**src/rtl/ui_call_ctrl.sv**
```systemverilog
// Phone UI controller: button conditioning, menu/dial/call FSM, valid/ready command issue.
// Define UI_DEBOUNCE_EN to build per-button debounce counters; otherwise sync + edge detect only.
module ui_call_ctrl #(
  parameter int DEBOUNCE_CYCLES = 16,
  parameter int MENU_ITEMS      = 4,
  parameter int DIGITS          = 4,
  parameter int RING_TIMEOUT    = 1000
) (
  input  logic                              clk_i,
  input  logic                              reset_n_i,
  input  logic                              enter_i,
  input  logic                              up_i,
  input  logic                              down_i,
  input  logic                              left_i,
  input  logic                              right_i,
  input  logic [3:0]                        digit_in_i,
  input  logic                              init_i,
  input  logic                              incoming_call_i,
  input  logic [2:0]                        inc_command_i,
  input  logic                              cmd_ready_i,
  output logic [2:0]                        cmd_o,
  output logic [4*DIGITS-1:0]               cmd_data_o,
  output logic                              cmd_valid_o,
  output logic [2:0]                        ui_state_o,
  output logic [$clog2(MENU_ITEMS)-1:0]     menu_sel_o,
  output logic [4*DIGITS-1:0]               dial_buf_o,
  output logic [$clog2(DIGITS+1)-1:0]       dial_len_o,
  output logic                              ringing_o
);
  localparam int MSW = $clog2(MENU_ITEMS);
  localparam int LW  = $clog2(DIGITS+1);
  localparam int DW  = 4*DIGITS;
  localparam int RW  = $clog2(RING_TIMEOUT+1);

  localparam logic [2:0] C_DIAL   = 3'd1;
  localparam logic [2:0] C_ANSWER = 3'd2;
  localparam logic [2:0] C_REJECT = 3'd3;
  localparam logic [2:0] C_HANGUP = 3'd4;
  localparam logic [2:0] C_MENU   = 3'd5;

  typedef enum logic [2:0] {
    S_INIT = 3'd0, S_IDLE = 3'd1, S_MENU = 3'd2, S_DIAL = 3'd3,
    S_CALLING = 3'd4, S_RINGING = 3'd5, S_IN_CALL = 3'd6, S_SEND = 3'd7
  } state_t;

  // bit order: 0 enter, 1 left, 2 right, 3 up, 4 down
  logic [4:0] btn_raw, sync1_q, sync2_q, lvl, prev_q, pulse;
  logic       run_q;

  assign btn_raw = {down_i, up_i, right_i, left_i, enter_i};

  always_ff @(posedge clk_i or negedge reset_n_i) begin
    if (!reset_n_i) begin
      sync1_q <= '0;
      sync2_q <= '0;
      prev_q  <= '0;
      run_q   <= 1'b0;
    end else begin
      sync1_q <= btn_raw;
      sync2_q <= sync1_q;
      prev_q  <= lvl;
      run_q   <= 1'b1;
    end
  end

`ifdef UI_DEBOUNCE_EN
  localparam int CW = (DEBOUNCE_CYCLES > 1) ? $clog2(DEBOUNCE_CYCLES) : 1;
  logic [CW-1:0] db_cnt_q [5];
  logic [4:0]    acc_q;

  // a level is accepted once it has differed from the current one for DEBOUNCE_CYCLES cycles
  always_ff @(posedge clk_i or negedge reset_n_i) begin
    if (!reset_n_i) begin
      acc_q <= '0;
      for (int i = 0; i < 5; i++) db_cnt_q[i] <= '0;
    end else begin
      for (int i = 0; i < 5; i++) begin
        if (sync2_q[i] != acc_q[i]) begin
          if (db_cnt_q[i] == CW'(DEBOUNCE_CYCLES-1)) begin
            acc_q[i]    <= sync2_q[i];
            db_cnt_q[i] <= '0;
          end else begin
            db_cnt_q[i] <= db_cnt_q[i] + 1'b1;
          end
        end else begin
          db_cnt_q[i] <= '0;
        end
      end
    end
  end
  assign lvl = acc_q;
`else
  assign lvl = sync2_q;
`endif

  assign pulse = lvl & ~prev_q;

  logic ev_enter, ev_left, ev_right, ev_up, ev_down;
  always_comb begin
    ev_enter = pulse[0];
    ev_left  = pulse[1] & ~pulse[0];
    ev_right = pulse[2] & ~|pulse[1:0];
    ev_up    = pulse[3] & ~|pulse[2:0];
    ev_down  = pulse[4] & ~|pulse[3:0];
  end

  state_t          state_q, state_d, ret_q, ret_d, send_ret;
  logic [MSW-1:0]  menu_q, menu_d;
  logic [DW-1:0]   buf_q, buf_d, data_q, data_d, send_data;
  logic [LW-1:0]   len_q, len_d;
  logic [RW-1:0]   ring_q, ring_d;
  logic [2:0]      cmd_q, cmd_d, send_cmd;
  logic            valid_q, valid_d, send_req, go_ring;

  always_ff @(posedge clk_i or negedge reset_n_i) begin
    if (!reset_n_i) begin
      state_q <= S_INIT;
      ret_q   <= S_INIT;
      menu_q  <= '0;
      buf_q   <= '0;
      len_q   <= '0;
      ring_q  <= '0;
      cmd_q   <= '0;
      data_q  <= '0;
      valid_q <= 1'b0;
    end else begin
      state_q <= state_d;
      ret_q   <= ret_d;
      menu_q  <= menu_d;
      buf_q   <= buf_d;
      len_q   <= len_d;
      ring_q  <= ring_d;
      cmd_q   <= cmd_d;
      data_q  <= data_d;
      valid_q <= valid_d;
    end
  end

  always_comb begin
    state_d   = state_q;
    ret_d     = ret_q;
    menu_d    = menu_q;
    buf_d     = buf_q;
    len_d     = len_q;
    ring_d    = ring_q;
    cmd_d     = cmd_q;
    data_d    = data_q;
    valid_d   = valid_q;
    send_req  = 1'b0;
    send_cmd  = '0;
    send_data = '0;
    send_ret  = S_IDLE;
    go_ring   = 1'b0;
    if (run_q) begin
      case (state_q)
        S_INIT: if (init_i || ev_enter) state_d = S_IDLE;
        S_IDLE: begin
          if (incoming_call_i) go_ring = 1'b1;
          else if (ev_enter) begin
            state_d = S_MENU;
            menu_d  = '0;
          end
        end
        S_MENU: begin
          if (incoming_call_i) go_ring = 1'b1;
          else if (ev_enter) begin
            if (menu_q == '0) begin
              state_d = S_DIAL;
              len_d   = '0;
              buf_d   = '0;
            end else begin
              send_req            = 1'b1;
              send_cmd            = C_MENU;
              send_data[MSW-1:0]  = menu_q;
              send_ret            = S_MENU;
            end
          end else if (ev_left) state_d = S_IDLE;
          else if (ev_up)   menu_d = (menu_q == '0) ? MSW'(MENU_ITEMS-1) : menu_q - 1'b1;
          else if (ev_down) menu_d = (menu_q == MSW'(MENU_ITEMS-1)) ? '0 : menu_q + 1'b1;
        end
        S_DIAL: begin
          if (incoming_call_i) go_ring = 1'b1;
          else if (ev_right) begin
            if (digit_in_i <= 4'd9 && int'(len_q) < DIGITS) begin
              for (int i = 0; i < DIGITS; i++)
                if (i == DIGITS-1-int'(len_q)) buf_d[4*i +: 4] = digit_in_i;
              len_d = len_q + 1'b1;
            end
          end else if (ev_left) begin
            if (len_q == '0) state_d = S_MENU;
            else begin
              for (int i = 0; i < DIGITS; i++)
                if (i == DIGITS-int'(len_q)) buf_d[4*i +: 4] = 4'd0;
              len_d = len_q - 1'b1;
            end
          end else if (ev_enter && len_q != '0) begin
            send_req  = 1'b1;
            send_cmd  = C_DIAL;
            send_data = buf_q;
            send_ret  = S_CALLING;
          end
        end
        S_CALLING: begin
          if (inc_command_i == 3'd1) state_d = S_IN_CALL;
          else if (inc_command_i == 3'd2) state_d = S_IDLE;
          else if (ev_left) begin
            send_req = 1'b1;
            send_cmd = C_HANGUP;
          end
        end
        S_RINGING: begin
          if (!incoming_call_i) state_d = S_IDLE;
          else if (ev_enter) begin
            send_req = 1'b1;
            send_cmd = C_ANSWER;
            send_ret = S_IN_CALL;
          end else if (ev_left || ring_q == RW'(RING_TIMEOUT-1)) begin
            send_req = 1'b1;
            send_cmd = C_REJECT;
          end else begin
            ring_d = ring_q + 1'b1;
          end
        end
        S_IN_CALL: begin
          if (inc_command_i == 3'd2) state_d = S_IDLE;
          else if (ev_left) begin
            send_req = 1'b1;
            send_cmd = C_HANGUP;
          end
        end
        S_SEND: begin
          if (valid_q && cmd_ready_i) begin
            valid_d = 1'b0;
            cmd_d   = '0;
            data_d  = '0;
            state_d = ret_q;
          end
        end
        default: state_d = S_INIT;
      endcase
      if (go_ring) begin
        state_d = S_RINGING;
        buf_d   = '0;
        len_d   = '0;
        ring_d  = '0;
      end
      if (send_req) begin
        state_d = S_SEND;
        ret_d   = send_ret;
        cmd_d   = send_cmd;
        data_d  = send_data;
        valid_d = 1'b1;
      end
    end
  end

  assign cmd_o       = cmd_q;
  assign cmd_data_o  = data_q;
  assign cmd_valid_o = valid_q;
  assign ui_state_o  = state_q;
  assign menu_sel_o  = menu_q;
  assign dial_buf_o  = buf_q;
  assign dial_len_o  = len_q;
  assign ringing_o   = (state_q == S_RINGING);
endmodule

```
**config.mk**
```make
export PLATFORM = ihp-sg13g2
export DESIGN_NAME = ui_call_ctrl
export DESIGN_NICKNAME = d
export VERILOG_FILES = /design/src/rtl/ui_call_ctrl.sv
export SDC_FILE = /design/constraint.sdc
export NUM_CORES = 1
export LEC_CHECK = 0
export BUFFER_PORTS_ARGS = -buffer_cell sg13g2_buf_2
export CORE_MARGIN = 20
export CORE_UTILIZATION = 35
export CTS_CLUSTER_SIZE = 8
export DETAILED_ROUTE_END_ITERATION = 16
export SLEW_MARGIN = 20
export SYNTH_ARGS = -nofsm -noshare
export SYNTH_HDL_FRONTEND = slang
export SYNTH_SLANG_ARGS = --single-unit
```
**constraint.sdc**
```tcl
create_clock -name clk_i -period 3 [get_ports clk_i]
set_input_delay 0.6 -clock clk_i [delete_from_list [all_inputs] [get_ports clk_i]]
set_output_delay 0.6 -clock clk_i [all_outputs]
set_load 0.005 [all_outputs]
```
Word-level counts from Yosys, hierarchy flattened
Cells that the tools add are included.
W data, S select, Z words.
{ "op_classes": {"reduce_logical": 34, "n_mux": 121, "n_bitwise": 7, "add_sub_neg": 7, "n_lt_le_gt_ge": 2, "eq_ne": 52} }
{ "ops": {"columns": ["op", "count"], "rows": [
  ["$mux W16", 16],
  ["$mux W3", 41],
  ["$logic_not A32 Y1", 2],
  ["$mux W10", 5],
  ["$ne A4 B4 Y1 const B", 11],
  ["$reduce_and A11 Y1", 4],
  ["$mux W2", 18],
  ["$ne A4 B3 Y1 const B", 9],
  ["$mux W4", 8],
  ["$pmux W16 S2", 1],
  ["$mux W1", 24],
  ["$pmux W3 S8", 1],
  ["$eq A3 B4 Y1 const A", 4],
  ["$ne A3 B3 Y1 const B", 5],
  ["$pmux W3 S5", 1],
  ["$mux W14", 1],
  ["$reduce_and A13 Y1", 1],
  ["$eq A3 B3 Y1 const B", 4],
  ["$add A10 B1 Y10 const B", 1],
  ["$eq A10 B10 Y1 const B", 1],
  ["$ne A2 B2 Y1 const B", 5],
  ["$ne A5 B4 Y1 const B", 2],
  ["$reduce_bool A2 Y1", 5],
  ["$eq A3 B2 Y1 const B", 3],
  ["other kinds (35)", 50]
]} }
{ "word_totals": {"wordCells": 239, "out_inout_bits": 45, "inputBits": 17, "ff_bits": 73} }

Logic depth before layout (Yosys ltp)
Gate-level depths: netlist (run 1).
{ "logic_depth": {"depth_word": 12, "ltp_mapped": 8, "ltp_nobuf": 6} }

Worst setup path after synthesis (run 1)
OpenSTA, ideal clock, no wires.
{ "synth_timing": {"kind": "input to register", "startpoint": "input port incoming_call_i", "endpoint": "register buf_q[0] (netlist: dial_buf_o[0])", "setup_time_ns": 0.122, "cell_stages": 7, "t_required_ns": 2.878, "slack_ns": 1.303, "arrival_time_ns": 1.576, "path_buffers": 1, "cell_sequence": "or2_1 -> or2_1 -> buf_1 -> a221oi_1 -> nor3_2 -> nor2b_2 -> mux2_1"} }
{ "synth_via": {"elab_chain_len": 5, "word_cells_on_any_way": 15, "classes_between": "9 x eq/ne; 4 x mux; 2 x reduce/logical"} }
{ "synth_rtl": {"columns": ["item", "line_no", "source"], "rows": [
  ["start: declaration", "18", "input logic incoming_call_i,"],
  ["$mux W1", "158, 165, 182", null],
  ["$mux W1", null, null],
  ["$mux W1", "154", "if (run_q) begin"],
  ["$ne A4 B4 Y1 (no source line), or another cell as far along", null, null],
  ["$reduce_and A11 Y1 (no source line)", null, null],
  ["end signal: assignment", "130", "buf_q <= buf_d;"],
  ["end: declaration", "109", "logic [DW-1:0] buf_q, buf_d, data_q, data_d, send_data;"]
]} }
Parallel ways exist; a longest one is shown, timed or not. The select of a mux whose other input is x is not followed.
A chain may end at the register's enable or synchronous reset.

Final worst setup path (run 1)
{ "layout_timing": {"startpoint": "register state_q[1] (netlist: ui_state_o[1])", "endpoint": "register data_q[0] (netlist: cmd_data_o[0])"} }
{ "layout_via": {"elab_chain_len": 5, "word_cells_on_any_way": 13, "classes_between": "6 x eq/ne; 4 x mux; 3 x reduce/logical"} }
{ "layout_rtl": {"columns": ["item", "line_no", "source"], "rows": [
  ["start: declaration", "107", "state_t state_q, state_d, ret_q, ret_d, send_ret;"],
  ["start signal: assignment", "127", "state_q <= state_d;"],
  ["$eq A3 B3 Y1 / $eq A3 B2 Y1 (equally long branches)", "155", "case (state_q)"],
  ["$pmux W1 S5", "155", null],
  ["$mux W1", "154", null],
  ["$reduce_bool A2 Y1 (no source line)", null, null],
  ["$reduce_and A3 Y1 (no source line)", null, null],
  ["end signal: assignment", "134", "data_q <= data_d;"],
  ["end: declaration", "109", null]
]} }
Parallel ways exist; a longest one is shown, timed or not. The select of a mux whose other input is x is not followed.

==> impl_metrics.ini, run 1 <==
[run_status]
status = finished, violations left
violations = fanout limit

[clocking]
clk_pin_slew_ps = 30
insertion_delay_ps = 330
clkSinkCount = 73
cts_htree_levels = 4
ctsHoldBuffers = 0
cts_tree = built
cts_buffer_depth = 2
cts-resized-gates = 0
cts_setup_buffers = 0
cts_made_buffers = 17
clockRootBuffer = buf_4

[setup_path]
start_kind = register
arrival_ps = 2030
required_ps = 3210
cp_max_fo = 8
worst-setup-path-type = register to register
reg2regPathDepth = 8
end_kind = register

[yosys]
synthDominantCellAreaShare_pct = 56.7
muxShareOfSynthArea_pct = 7.22
yosys.area_share.simple_pct = 17.8
synth_comb_area_leader = simple AND/OR/NAND/NOR gates
synth_largest_area_cell = dfrbpq_1
synth_xor_area_share_pct = 1.15
synth_compound_area_share_pct = 12.6
avgSynthCellArea_um2 = 18.4
synth_ff_type = dfrbpq_1
synth_nets = 360
ys_warn_count = 1
syn-cell-area_um2 = 6310
syn_inst = 343
ys_types = 36
ys_seq_area_share_pct = 56.7
synthTopCellsByArea = dfrbpq_1, mux2_1, o21ai_1, nand2_1, inv_1
synth-seq-cells = 73

[global_routing]
grt_pass1_vias = 3003
track_usage_pct = 5.60
grt_max_degree = 17
antenna_found_initial = 0
overflow = 0
grt_pass1_wl_um = 19500

[timing]
hold_viol = 0
worst-slew-pin-transition_ps = 413
max_freq_mhz = 551
hold_ws_ps = 195
setup_viol = 0
finalCritPeriodShare_pct = 60.5
drv_fanout = 1
slew_viol_final = 0
rsz0062_at_grt = false
maxSlewHeadroom_pct = 83.5
finClkSkew_ps = 4.91
setup_tns_ps = 0
post-route-min-period_ps = 1810

[layout]
final_cell_mix = dfrbpq_1, buf_2, o21ai_1
area_delta_synth_final_pct = 16.6
num_antenna_cells = 0
final_util_pct = 42.7
nets = 454
nFillCells = 1043
final_common_cell = dfrbpq_1
drive_above_1_share_pct = 20.8

[floorplanning]
tapCellCount = 0
core_area_um2 = 17200
die-area_um2 = 30400
ios = 62
fp-row-count = 34
start_util_pct = 36.6
die_w_um = 174
die_h_um = 174

[placed_design]
port_buffers = 61
dp_hpwl_um = 9610
routabilityCongestion = 0.525

[min_path]
hold_path_class = register to register
hold-path-cell-count = 0

[route]
finalWirelength_um = 12300
vias = 2807
metal4_length_um = 207
wl_metal3_um = 6110
first_pass_iters = 4
routedWlPerCell_um = 27.9
drcViolationCount = 0
via_per_inst = 6.35
drtAntennaViolNets = 0
drtIter0Drc = 138
drt-metal2-wl_um = 6000

[flow_run]
max_cap_violations = 0

[power]
peakVddDrop_uv = 4160
p_per_area_nw_per_um2 = 375
p_leak_uw = 0.653
-- kinds of logic (layout without fill, tap and decap cells) --
kind of cell / after synthesis / after routing
multiplexers: 25 / 25
buffers and inverters: 39 / 138
flip-flops: 73 / 73
XOR/XNOR: 5 / 5
other: 1 / 1
AND/OR/NAND/NOR: 121 / 121
AO/OA/AOI/OAI: 79 / 79
-- registers in the layout, summed over array words and instances (netlist names) --
signal and flops:
prev_q 5, run_q 1, dial_buf_o 16, dial_len_o 3
cmd_data_o 16, ring_q 10, ret_q 3, lvl 5
cmd_o 3, ui_state_o 3, menu_sel_o 2, cmd_valid_o 1
sync1_q 5
-- final cells by class --
cell class	count	area [µm²]	share of cell area, %
Clock buffer	17	392	5.33
Tie cell	1	7.26	0.0987
Clock inverter	7	38.1	0.518
Multi-Input combinational cell	230	2450	33.3
Inverter	29	165	2.25
Sequential cell	73	3580	48.6
Timing Repair Buffer	85	728	9.89
-- critical path, cell delays in order (launching register included) --
cell and delay, ps:
dfrbpq_1 260, buf_1 170, inv_4 40, buf_1 160
nor4_2 310, a22oi_1 180, a21oi_2 170, buf_1 200
mux2_1 200
-- stage by stage --
stage | total power [µW] | cells | setup slack (ps) | instance area (µm²)
floorplan | 1900 | 343 | 1300 | 6310
global placement | 2090 | 418 | 1080 | 6920
detailed placement | 2100 | 418 | 1030 | 6920
CTS | 2780 | 442 | 1220 | 7350
global route | 2870 | 442 | 1090 | 7350
finish | 2760 | 442 | 1190 | 7350
-- routing by layer --
layer   vias to the layer above  track usage, %  share of wire, %
Metal1                     1450               -                 -
Metal2                     1311            13.0                49
Metal3                       46            9.76                50
Metal4                        0               0               1.7
Metal5                        -               0                 0
-- cells in the mapped netlist, drive strengths merged, types with 2 or more instances --
master / count
a22oi: 8
nor2: 16
dfrbpq: 73
mux2: 25
nor4: 5
nand3: 12
nand2b: 9
and2: 13
nand2: 30
a21oi: 18
nor3: 11
a221oi: 7
inv: 29
nor2b: 8
xnor2: 3
buf: 10
nand4: 7
o21ai: 42
xor2: 2
a21o: 4
or2: 5
or4: 2
-- report_power, final --
part / switching [µW] / internal (µW)
sequential: 76.5 / 1500
clock: 265 / 408
combinational: 282 / 226
total: 623 / 2130
-- path summary, 6_finish.rpt --
kind,slack [ps],end,from
setup / recovery,1190,cmd_data_o[0],ui_state_o[1]
hold / removal,200,lvl[0],sync1_q[0]
setup reg to reg,1190,cmd_data_o[0],ui_state_o[1]
hold reg to reg,200,lvl[0],sync1_q[0]
max in group asynchronous,1860,dial_len_o[0],reset_n_i
min in group asynchronous,470,sync1_q[3],reset_n_i
No activity file was read; power rests on OpenSTA's default activity.
==> run 2: changes to the inputs <==
ABC_AREA = 1   (was unset)
clock period = 1.78 ns   (was 3 ns; I/O delays follow)
==> run 2 against run 1 <==
Effect of this change: the flow still finishes with violations (fanout limit); power up 63%; clock power up 68%; worst hold slack worse by 85 ps; synthesized cell count up 34%; non-clock buffer count up 14; sequential cell count unchanged; clock skew up 1.7 ps.
==> impl_metrics.ini, run 2 <==
[route]
drcViolationCount = 0
routedWlPerCell_um = 23.2
drtIter0Drc = 158
drtAntennaViolNets = 0
via_per_inst = 5.72
wl_metal3_um = 5920
first_pass_iters = 4
vias = 3273
finalWirelength_um = 13300
metal4_length_um = 239
top_layer = Metal4
drt-metal2-wl_um = 7100

[clocking]
ctsHoldBuffers = 0
clockRootBuffer = buf_4
cts_htree_levels = 4
clk_pin_slew_ps = 40
cts_buffer_depth = 2
cts-resized-gates = 0
cts_setup_buffers = 0
insertion_delay_ps = 330
clkSinkCount = 73
cts_tree = built
cts_made_buffers = 17

[timing]
drv_fanout = 1
maxSlewHeadroom_pct = 88.8
finalCritPeriodShare_pct = 87.0
hold_viol = 0
setup_viol = 0
slew_viol_final = 0
worst-slew-pin-transition_ps = 280
rsz0062_at_grt = false
setup_tns_ps = 0
post-route-min-period_ps = 1550
hold_ws_ps = 110
max_freq_mhz = 646
finClkSkew_ps = 6.57

[setup_path]
end_kind = register
cp_max_fo = 8
worst-setup-path-type = register to register
ff2ff_setup_slack_ps = 230
arrival_ps = 1760
required_ps = 1990
start_kind = register

[power]
p_per_area_nw_per_um2 = 571
p_leak_uw = 0.715
p_total_uw = 4500
peakVddDrop_uv = 5200

[yosys]
ys_types = 25
syn_inst = 459
synth-seq-cells = 73
syn-cell-area_um2 = 6740
ys_seq_area_share_pct = 53.0
avgSynthCellArea_um2 = 14.7
synthDominantCellAreaShare_pct = 53.0
synth_largest_area_cell = dfrbpq_1
synth_ff_type = dfrbpq_1
synthTopCellsByCount = nand2_1, dfrbpq_1, nand3_1
yosys.cell_count.top_type = nand2_1
synthTopCellsByArea = dfrbpq_1, nand2_1, nand3_1, nor2_1, inv_1
synth_nets = 476
ys_warn_count = 1

[layout]
num_antenna_cells = 0
final_common_cell = nand2_1
nets = 584
final_cell_mix = nand2_1, dfrbpq_1, buf_2
area_delta_synth_final_pct = 16.8
fin_cells = 572
final_util_pct = 41.9
drive_above_1_share_pct = 17.1

[placed_design]
port_buffers = 61
routabilityCongestion = 0.501
dp_hpwl_um = 10600
dp_cells = 548

[floorplanning]
die_w_um = 179
fp-row-count = 36
core_area_um2 = 18800
ios = 62
start_util_pct = 35.9
die-area_um2 = 32000
tapCellCount = 0
die_h_um = 179

[run_status]
violations = fanout limit
status = finished, violations left

[global_routing]
grt_max_degree = 17
grt_pass1_vias = 3353
grt_pass1_wl_um = 21000
track_usage_pct = 5.81
overflow = 0
antenna_found_initial = 0

[min_path]
hold_path_class = input port to register

[flow_run]
max_cap_violations = 0
## run 2: stage by stage
step	cell area, µm²	worst slack [ps]
finish	7880	231
global route	7880	60.7
CTS	7880	231
detailed placement	7450	194
global placement	7450	202
floorplan	6740	425
## run 2: layout make-up
class	count	area, µm²
tie cells	1	7.26
inverters	45	249
repair buffers	99	835
flip-flops and latches	73	3580
clock inverters	7	38.1
fillers	1205	10900
multi-input cells	330	2780
clock buffers	17	392
## run 2: critical path, cell delays in order, from the launching register on
cell      delay [ps]
dfrbpq_1         220
buf_1            170
nor2_2            70
nor3_2           100
nand2_2          100
nand2_1           70
nand3_1          120
nor3_2           210
buf_1            180
nand3_1          110
nand2_1           60
## run 2: cell families after synthesis
| family | after synthesis | synth area share (%) |
|---|---|---|
| AOI/OAI and AO/OA | 40 | 5.54 |
| xor gates and xnor gates | 6 | 1.29 |
| buffers and inverters | 55 | 5.62 |
| DFF | 73 | 53.0 |
| other | 1 | 0.108 |
| and+or+nand+nor | 284 | 34.4 |
## run 2: final timing paths
kind / endpoint / cells past startpoint / from
setup / recovery: dial_buf_o[4] / 10 / ui_state_o[1]
hold / removal: sync1_q[4] / 1 / down_i
setup reg to reg: dial_buf_o[4] / 10 / ui_state_o[1]
hold reg to reg: lvl[1] / 0 / sync1_q[1]
max in group asynchronous: dial_buf_o[4] / 3 / reset_n_i
min in group asynchronous: ring_q[7] / 1 / reset_n_i
## run 2: power by group
| part | total (µW) | internal [µW] | switching [µW] |
|---|---|---|---|
| Clock | 1130 | 688 | 440 |
| Combinational | 812 | 299 | 513 |
| Sequential | 2550 | 2450 | 106 |
## run 2: per-layer routing
metal	vias to the layer above	track usage [%]
Metal5	-	0
Metal4	0	0
Metal3	48	9.35
Metal2	1485	14.5
Metal1	1740	-
==> run 3: changes to the inputs <==
RECOVER_POWER = 50   (was unset)
clock period = 1.4 ns   (was 1.78 ns; I/O delays follow)
==> run 3 against run 2 <==
Effect of this change: the flow still finishes with violations (fanout limit); sequential share of layout area is 2.1 points lower; via count rose by 3.1%; power grew 32%; clock-buffer cell count did not move; register-to-register slack worse by 140 ps; sequential cell count stayed put; sequential power rose by 26%; final area grew 5.1%; critical path type unchanged.
==> impl_metrics.ini, run 3 (synthesis results as in run 2) <==
[layout]
final_util_pct = 44.0
final_cell_area_um2 = 8280
nets = 616
final_common_cell = nand2_1
final_cell_mix = nand2_1, dfrbpq_1, buf_2
drive_above_1_share_pct = 21.4
num_antenna_cells = 0
fin_cells = 604
area_delta_synth_final_pct = 22.8

[placed_design]
placed_cell_area_um2 = 7650
routabilityCongestion = 0.501
dp_hpwl_um = 10900
port_buffers = 61
dp_cells = 571
dp_slack_ps = -4.84

[power]
clkPwrFrac_pct = 24.3
pwr-share-comb_pct = 21.5
peakVddDrop_uv = 20200
internal-power_uw = 4520
switching_power_uw = 1420
p_leak_uw = 0.694
switching_share_pct = 23.9
p_seq_share_pct = 54.2
p_per_area_nw_per_um2 = 717

[clocking]
clockRootBuffer = buf_4
ctsHoldBuffers = 0
cts_tree = built
clk_pin_slew_ps = 30
cts_htree_levels = 4
cts_made_buffers = 17
insertion_delay_ps = 330
cts_buffer_depth = 2
clkSinkCount = 73

[route]
via_per_inst = 5.59
first_pass_iters = 5
routedWlPerCell_um = 22.7
drtAntennaViolNets = 0
finalWirelength_um = 13700
drtIter0Drc = 160
drcViolationCount = 0
vias = 3376

[global_routing]
overflow = 0
track_usage_pct = 5.89
grt_pass1_wl_um = 21300
grt_max_degree = 17
antenna_found_initial = 0
grt_pass1_vias = 3398

[timing]
setup_viol = 0
timing.final.ws_setup_ps = 95.8
drv_fanout = 1
finalCritPeriodShare_pct = 93.2
finClkSkew_ps = 6.96
hold_viol = 0
worst-slew-pin-transition_ps = 235
maxSlewHeadroom_pct = 90.6
post-route-min-period_ps = 1300
rsz0062_at_grt = true
slew_viol_final = 0
max_freq_mhz = 767

[floorplanning]
die-area_um2 = 32000
core_area_um2 = 18800
fp-row-count = 36
die_w_um = 179
die_h_um = 179
tapCellCount = 0
ios = 62
start_util_pct = 35.9

[setup_path]
critPathMaxStageDelay_ps = 200
critPathSlowestCell = dfrbpq_1
start_kind = register
arrival_ps = 1510
cp_max_fo = 7
path_cells = inv_4 -> nand3_1 -> nor2_2 -> buf_1 -> nand3_1 -> nand3_1 -> nor3_2 -> buf_2 -> o21ai_1
end_kind = register
path_common_cell = nand3_1
worst-setup-path-type = register to register
required_ps = 1600

[run_status]
violations = fanout limit
status = finished, violations left

[min_path]
hold_path_class = input port to register

[flow_run]
max_cap_violations = 0
## run 3: cell types whose count changed in the layout (fill, tap and decap cells not counted), sizes merged
cell	before	now
buf	116	148
## run 3: path summary, 6_finish.rpt
| path | slack (ps) | cells past startpoint | to | from |
|---|---|---|---|---|
| max | 100 | 9 | dial_len_o[1] | ui_state_o[2] |
| min | 30 | 1 | sync1_q[3] | up_i |
| max reg2reg | 100 | 9 | dial_len_o[1] | ui_state_o[2] |
| min reg2reg | 190 | 0 | lvl[1] | sync1_q[1] |
| max in group asynchronous | 600 | 3 | dial_buf_o[7] | reset_n_i |
| min in group asynchronous | 310 | 1 | cmd_data_o[14] | reset_n_i |
## run 3: per-stage QoR
step	setup TNS (ps)	hold WS [ps]	power, µW
after global routing	-85.7	0.275	6210
after floorplan	0	184	3970
after CTS	0	22.5	5850
after global placement	0	184	4380
after detailed placement	-6.30	184	4400
final	0	34.4	5940
## run 3: what timing repair did
action,4_1_cts,5_1_grt
setup buffers,0,11
setup endpoints to repair,1,50
endpoints found under the hold margin,0,0
gates resized for setup,1,32
pin swaps,0,13
## run 3: metal layers
metal	up-vias	routed length, µm	GRT usage (%)
Metal2	1505	7370	14.6
Metal4	2	300	0
Metal3	59	6040	9.53
Metal1	1810	-	-
Metal5	-	19	0
## run 3: cell type report
cell class,instances,area (µm²)
sequential,73,3580
multi-input combinational,330,2840
inverter,45,259
clock buffer,17,392
timing repair buffer,131,1160
fill,1174,10500
clock inverter,7,38.1
tie,1,7.26
## run 3: critical path: cells and delay by family, from the launching register on
kind / cells / cell delay (ps)
simple gates: 5 / 580
flops: 1 / 200
compound gates: 1 / 90
buf+inv: 3 / 300
## run 3: power groups by stage
| stage | Sequential (µW) | Clock, µW | Combinational, µW |
|---|---|---|---|
| 6_report | 3220 | 1440 | 1270 |
| 4_1_cts | 3210 | 1480 | 1170 |
| 5_1_grt | 3240 | 1560 | 1410 |
| 3_5_place_dp | 3230 | 0 | 1170 |
| 3_3_place_gp | 3230 | 0 | 1150 |
| 2_1_floorplan | 3250 | 0 | 713 |
